<file path="config.mk">
export PLATFORM = asap7
export DESIGN_NAME = issue_unit
export DESIGN_NICKNAME = d
export VERILOG_FILES = /design/src/rtl/issue_unit.sv
export SDC_FILE = /design/constraint.sdc
export NUM_CORES = 1
export LEC_CHECK = 0
export BUFFER_PORTS_ARGS = -buffer_cell BUFx2_ASAP7_75t_R
export CAP_MARGIN = 10
export CORE_MARGIN = 1
export CORE_UTILIZATION = 40
export CORNER = BC
export DETAILED_ROUTE_END_ITERATION = 8
export HOLD_SLACK_MARGIN = 12.0
export PLACE_DENSITY_LB_ADDON = 0.1
export SKIP_CTS_REPAIR_TIMING = 1
export SYNTH_ARGS = -nofsm -noshare
export SYNTH_HDL_FRONTEND = slang
export SYNTH_SLANG_ARGS = --single-unit
</file>
<file path="constraint.sdc">
# times in ps, capacitances in fF
create_clock -name Clk -period 140 [get_ports Clk]
set_input_delay 14 -clock Clk [delete_from_list [all_inputs] [get_ports Clk]]
set_output_delay 14 -clock Clk [all_outputs]
set_load 2 [all_outputs]
</file>
<file path="src/rtl/issue_unit.sv">
// ---------------------------------------------------------------------------
// issue_unit
//   Issue scheduler for the Int, LdSt, Mult and Div issue queues. Each cycle
//   it grants issue to ready queues so that no two results ever land on the
//   single CDB in the same cycle, and it tracks the busy time of the
//   non-pipelined divider. The registered CDB owner outputs steer the
//   CDB result mux.
//
//   Result latencies (issue -> CDB): Int = Lsb = 1, Mult = MUL_LAT,
//   Div = DIV_LAT.
//
// Ports
//   Clk             in   clock
//   Rst             in   asynchronous reset, active-high
//   IssInt_Ready    in   int queue has a ready entry
//   IssLsb_Ready    in   load/store queue has a ready entry
//   IssMul_Ready    in   mult queue has a ready entry
//   IssDiv_Ready    in   div queue has a ready entry
//   RB_Flush_Valid  in   flush; every grant is suppressed this cycle
//   Iss_Int         out  grant to int queue
//   Iss_Lsb         out  grant to load/store queue
//   Iss_Mult        out  grant to mult queue
//   Iss_Div         out  grant to div queue
//   Iss_Cdb_Valid   out  registered; some unit owns the CDB this cycle
//   Iss_Cdb_Sel     out  registered owner: 00 int, 01 lsb, 10 mult, 11 div
// ---------------------------------------------------------------------------
module issue_unit #(
    parameter int MUL_LAT = 4,   // 2 <= MUL_LAT < DIV_LAT
    parameter int DIV_LAT = 7    // DIV_LAT <= 15
) (
    input  logic       Clk,
    input  logic       Rst,
    input  logic       IssInt_Ready,
    input  logic       IssLsb_Ready,
    input  logic       IssMul_Ready,
    input  logic       IssDiv_Ready,
    input  logic       RB_Flush_Valid,
    output logic       Iss_Int,
    output logic       Iss_Lsb,
    output logic       Iss_Mult,
    output logic       Iss_Div,
    output logic       Iss_Cdb_Valid,
    output logic [1:0] Iss_Cdb_Sel
);

    localparam logic [1:0] OWN_INT = 2'b00;
    localparam logic [1:0] OWN_LSB = 2'b01;
    localparam logic [1:0] OWN_MUL = 2'b10;
    localparam logic [1:0] OWN_DIV = 2'b11;

    // Slot k of r_rsv/r_own means "CDB taken k cycles from now". The slot at
    // distance DIV_LAT is always empty at a clock edge (nothing reserves
    // further than the longest latency and it shifts down immediately), so
    // only slots 0..DIV_LAT-1 are stored and slot DIV_LAT reads as free.
    logic [DIV_LAT-1:0]       r_rsv;
    logic [DIV_LAT-1:0][1:0]  r_own;
    logic [3:0]               r_div_cnt;
    logic                     r_lru_lsb;   // 1: Lsb wins the next Int/Lsb tie

    logic                     w_elig_int;
    logic                     w_elig_lsb;
    logic                     w_gnt_int;
    logic                     w_gnt_lsb;
    logic                     w_gnt_mul;
    logic                     w_gnt_div;
    logic [DIV_LAT-1:0]       w_rsv_nxt;
    logic [DIV_LAT-1:0][1:0]  w_own_nxt;

    // Grants are combinational so the queue can issue in the same cycle.
    always_comb begin
        w_elig_int = IssInt_Ready & ~r_rsv[1] & ~RB_Flush_Valid;
        w_elig_lsb = IssLsb_Ready & ~r_rsv[1] & ~RB_Flush_Valid;
        // Int and Lsb share slot 1: on a tie the less recently granted wins.
        w_gnt_int  = w_elig_int & (~w_elig_lsb | ~r_lru_lsb);
        w_gnt_lsb  = w_elig_lsb & (~w_elig_int |  r_lru_lsb);
        w_gnt_mul  = IssMul_Ready & ~r_rsv[MUL_LAT] & ~RB_Flush_Valid;
        w_gnt_div  = IssDiv_Ready & (r_div_cnt == 4'd0) & ~RB_Flush_Valid;
    end

    // Shift the reservation window down one slot and drop new grants in at
    // their latency. Latencies are distinct, so the insert points never clash.
    always_comb begin
        w_rsv_nxt = {1'b0, r_rsv[DIV_LAT-1:1]};
        w_own_nxt = {2'b00, r_own[DIV_LAT-1:1]};
        if (w_gnt_int) begin
            w_rsv_nxt[0] = 1'b1;
            w_own_nxt[0] = OWN_INT;
        end
        if (w_gnt_lsb) begin
            w_rsv_nxt[0] = 1'b1;
            w_own_nxt[0] = OWN_LSB;
        end
        if (w_gnt_mul) begin
            w_rsv_nxt[MUL_LAT-1] = 1'b1;
            w_own_nxt[MUL_LAT-1] = OWN_MUL;
        end
        if (w_gnt_div) begin
            w_rsv_nxt[DIV_LAT-1] = 1'b1;
            w_own_nxt[DIV_LAT-1] = OWN_DIV;
        end
    end

    // Flush only blocks new grants; reservations already made keep moving
    // so in-flight results still reach the CDB.
    always_ff @(posedge Clk or posedge Rst) begin
        if (Rst) begin
            r_rsv     <= '0;
            r_own     <= '0;
            r_div_cnt <= 4'd0;
            r_lru_lsb <= 1'b0;
        end else begin
            r_rsv <= w_rsv_nxt;
            r_own <= w_own_nxt;
            if (w_gnt_div)
                r_div_cnt <= 4'(DIV_LAT);
            else if (r_div_cnt != 4'd0)
                r_div_cnt <= r_div_cnt - 4'd1;
            if (w_gnt_int)
                r_lru_lsb <= 1'b1;
            else if (w_gnt_lsb)
                r_lru_lsb <= 1'b0;
        end
    end

    assign Iss_Int       = w_gnt_int;
    assign Iss_Lsb       = w_gnt_lsb;
    assign Iss_Mult      = w_gnt_mul;
    assign Iss_Div       = w_gnt_div;
    assign Iss_Cdb_Valid = r_rsv[0];
    assign Iss_Cdb_Sel   = r_own[0];

endmodule

</file>
==> qor.txt <==
run status - finished with violations
violations in the final reports - setup timing
sequential fraction of design power - 0.432
minimum clock period - 157.1 ps
Distinct cells, synth - 20
maximum vdd ir drop - 0.009918 V
number of global-route vias before repair - 550
post-route setup slack - -17.07 ps
number of maximum-capacitance violations - 0
total net switching power - 0.0001702 W
Remaining DRCs - 0
setup violation total in the final timing report - 3
register-to-register path setup slack - 19 ps
Peak Freq - 6.367 GHz
number of warning messages in the yosys log - 1
total routing resource utilization after global routing - 0.03814
wire length of the first global-routing pass - 237 um
unrepaired setup endpoints after global routing - true
clock tree root buffer cell - BUFx2
share of post-route cells with drive strength above 1 - 0.4074
drt via density - 4.507
netlist area before placement - 9.739 um^2
cell-internal power - 0.0003654 W
area share of the leading cell type in the synthesized netlist - 0.6617
routed wirelength normalized by instance count - 1.042 um
switching power share of the total - 0.3177
final critical-path share of the clock period - 1.122
post-CTS clock slew at the launch and capture registers of the worst setup and hold paths - 21 ps
Routability Congestion - 0.4771
Starting Density - 0.4366
most frequent cells after synthesis - 17 x DFFASRHQNx1, 16 x INVx1, 4 x AO21x1, 4 x OA21x2, 3 x AND3x1
number of diodes added for antenna fixing - 0
primary flip-flop cell chosen by synthesis mapping - DFFASRHQNx1
Die W - 6.934 um
clk buf depth - 2
finished layout cell area - 13.84 um^2
clock insertion delay at the later pin of the skew report - 32 ps
area grow syn2layout - 42.07%
io pins - 14
sum of routed wire length over all layers - 148 um
# port buffers - 13
Cell Pwr Density - 38,710 nW/um^2
core area - 22.31 um^2
Max H-tree Level - 1
path category of the worst min-delay check - in -> async
Final Hold Fails - 0
cell type with the largest total area after synthesis - DFFASRHQNx1
critical path capture point type - primary output
clk sink count - 17
count of antenna-violating nets left after detailed routing - 0
number of cells on the worst reg-to-reg path - 3
Critical Path Start Type - flip-flop
final clock skew - 2.662 ps
total of flip-flops plus latches after synthesis - 17
actual transition at the worst max-transition pin - 100.9 ps
top area cells in the synthesized netlist - DFFASRHQNx1 66%, INVx1 7.2%, OA21x2 4.2%, AO21x1 3.6%, AND3x1 2.7%
required arrival time at the worst endpoint - 126 ps
share of power burned in the clock network - 0.173
net total in the final layout - 116
combinational group share of total power - 0.396
Arr. time, crit path - 143 ps
class of the most critical setup path - reg -> out
async set-or-reset flop fraction in the synthesized netlist - 1.000
critical path peak fanout - 3
maximum number of pins on one net before global-route repair - 18
via count - 640
Placed Area - 12.50 um^2
violation count after the first detailed-routing iteration - 7
FP Rows - 17
leakage component of the power - 5.697 nW
Num CTS Buffers - 3
vertical die dimension - 6.934 um
HPWL reported at the end of detailed placement - 109.6 um
Max transition margin - 0.6847
gate count after technology mapping - 61
final standard cell utilization of the core - 0.6203
number of optimization iterations in the first detailed-route pass - 4
most used standard cell by instance count after synthesis - DFFASRHQNx1
total power consumption of the routed design - 0.0005356 W
grt total ovfl - 0
mean instance size in the synthesized netlist - 0.1597 um^2
share of synthesized area occupied by flip-flops and latches - 0.6617
number of max-slew violations in the final report - 0
TritonCTS clock tree - built
worst setup timing slack at the placement stage - 17.97 ps
Die ar. - 48.08 um^2
==> flip-flops by register name (all words and copies together), names as in the netlist <==
register     cells
r_own            9
Iss_Cdb_Sel      2
r_div_cnt        4
r_rsv            1
r_lru_lsb        1
==> cells in the final DEF, fill, tap and decap left out <==
cell type     n
DFFASRHQNx1  17
OR3x1         1
NAND2x1       2
INVx3         1
BUFx2        24
XNOR2x2       1
OR4x1         1
INVx1        16
TIEHIx1      17
AOI21x1       1
OR2x2         1
AND4x2        1
AND3x1        2
AND4x1        1
BUFx3         9
OA21x2        4
AND3x2        1
OAI21x1       1
INVx2         1
AO21x1        4
NOR2x1        1
AO21x2        1
==> final timing paths <==
check | to | from
worst max-delay path | Iss_Div | r_div_cnt[0]
worst min-delay path | r_div_cnt[2] | Rst
worst max register to register | r_own[12] | r_div_cnt[0]
worst min register to register | r_own[10] | r_own[12]
max in group asynchronous | Iss_Cdb_Sel[0] | Rst
min in group Clk | Iss_Cdb_Sel[0] | IssInt_Ready
==> cell type report <==
type,count,area [um^2]
tap,34,0.9914
clock buffer,4,0.2916
timing repair buffer,29,2.245
tie,17,0.7436
fill,119,8.471
inverter,18,0.8311
sequential,17,6.444
multi-input combinational,23,2.289
==> per-stage QoR <==
step | TNS, ps | std cells | hold slack [ps]
6_report | -34.73 | 142 | 13.51
5_1_grt | -45.13 | 142 | 15.15
4_1_cts | -48.01 | 129 | -7.092
3_5_place_dp | 0 | 125 | 29.33
3_3_place_gp | 0 | 125 | 28.89
2_1_floorplan | 0 | 77 | 16.30
==> critical path, cell delays in order, from the launching register on <==
cell         delay (ps)
DFFASRHQNx1          45
AND3x2               25
AND4x1               25
BUFx3                16
==> kinds of logic (layout without fill, tap and decap cells) <==
| kind of cell | after synthesis | in the layout | share of synthesized area |
|---|---|---|---|
| buffers and inverters | 20 | 51 | 0.1003 |
| and+or+nand+nor | 11 | 11 | 0.1048 |
| AOI/OAI and AO/OA | 11 | 11 | 0.1123 |
| other | 1 | 17 | 0.004491 |
| xor gates and xnor gates | 1 | 1 | 0.01647 |
| DFF | 17 | 17 | 0.6617 |
==> power by group through the flow <==
stage | combinational (W) | clock [W] | sequential, W
2_1_floorplan | 0.000118 | 0 | 0.000252
4_1_cts | 0.000182 | 0.0000928 | 0.000232
6_report | 0.000212 | 0.0000924 | 0.000231
3_3_place_gp | 0.000180 | 0 | 0.000236
5_1_grt | 0.000221 | 0.0000972 | 0.000233
3_5_place_dp | 0.000181 | 0 | 0.000236
==> per-layer routing <==
layer  vias up  routed length [um]  track usage
M2         349                  55      0.08457
M4           2                  15      0.02058
M6           0                   0            0
M7           -                   0            0
M3          30                  75      0.07166
M5           0                   1      0.01051
M1         259                   -            -
Power figures use the tool's default switching activity.
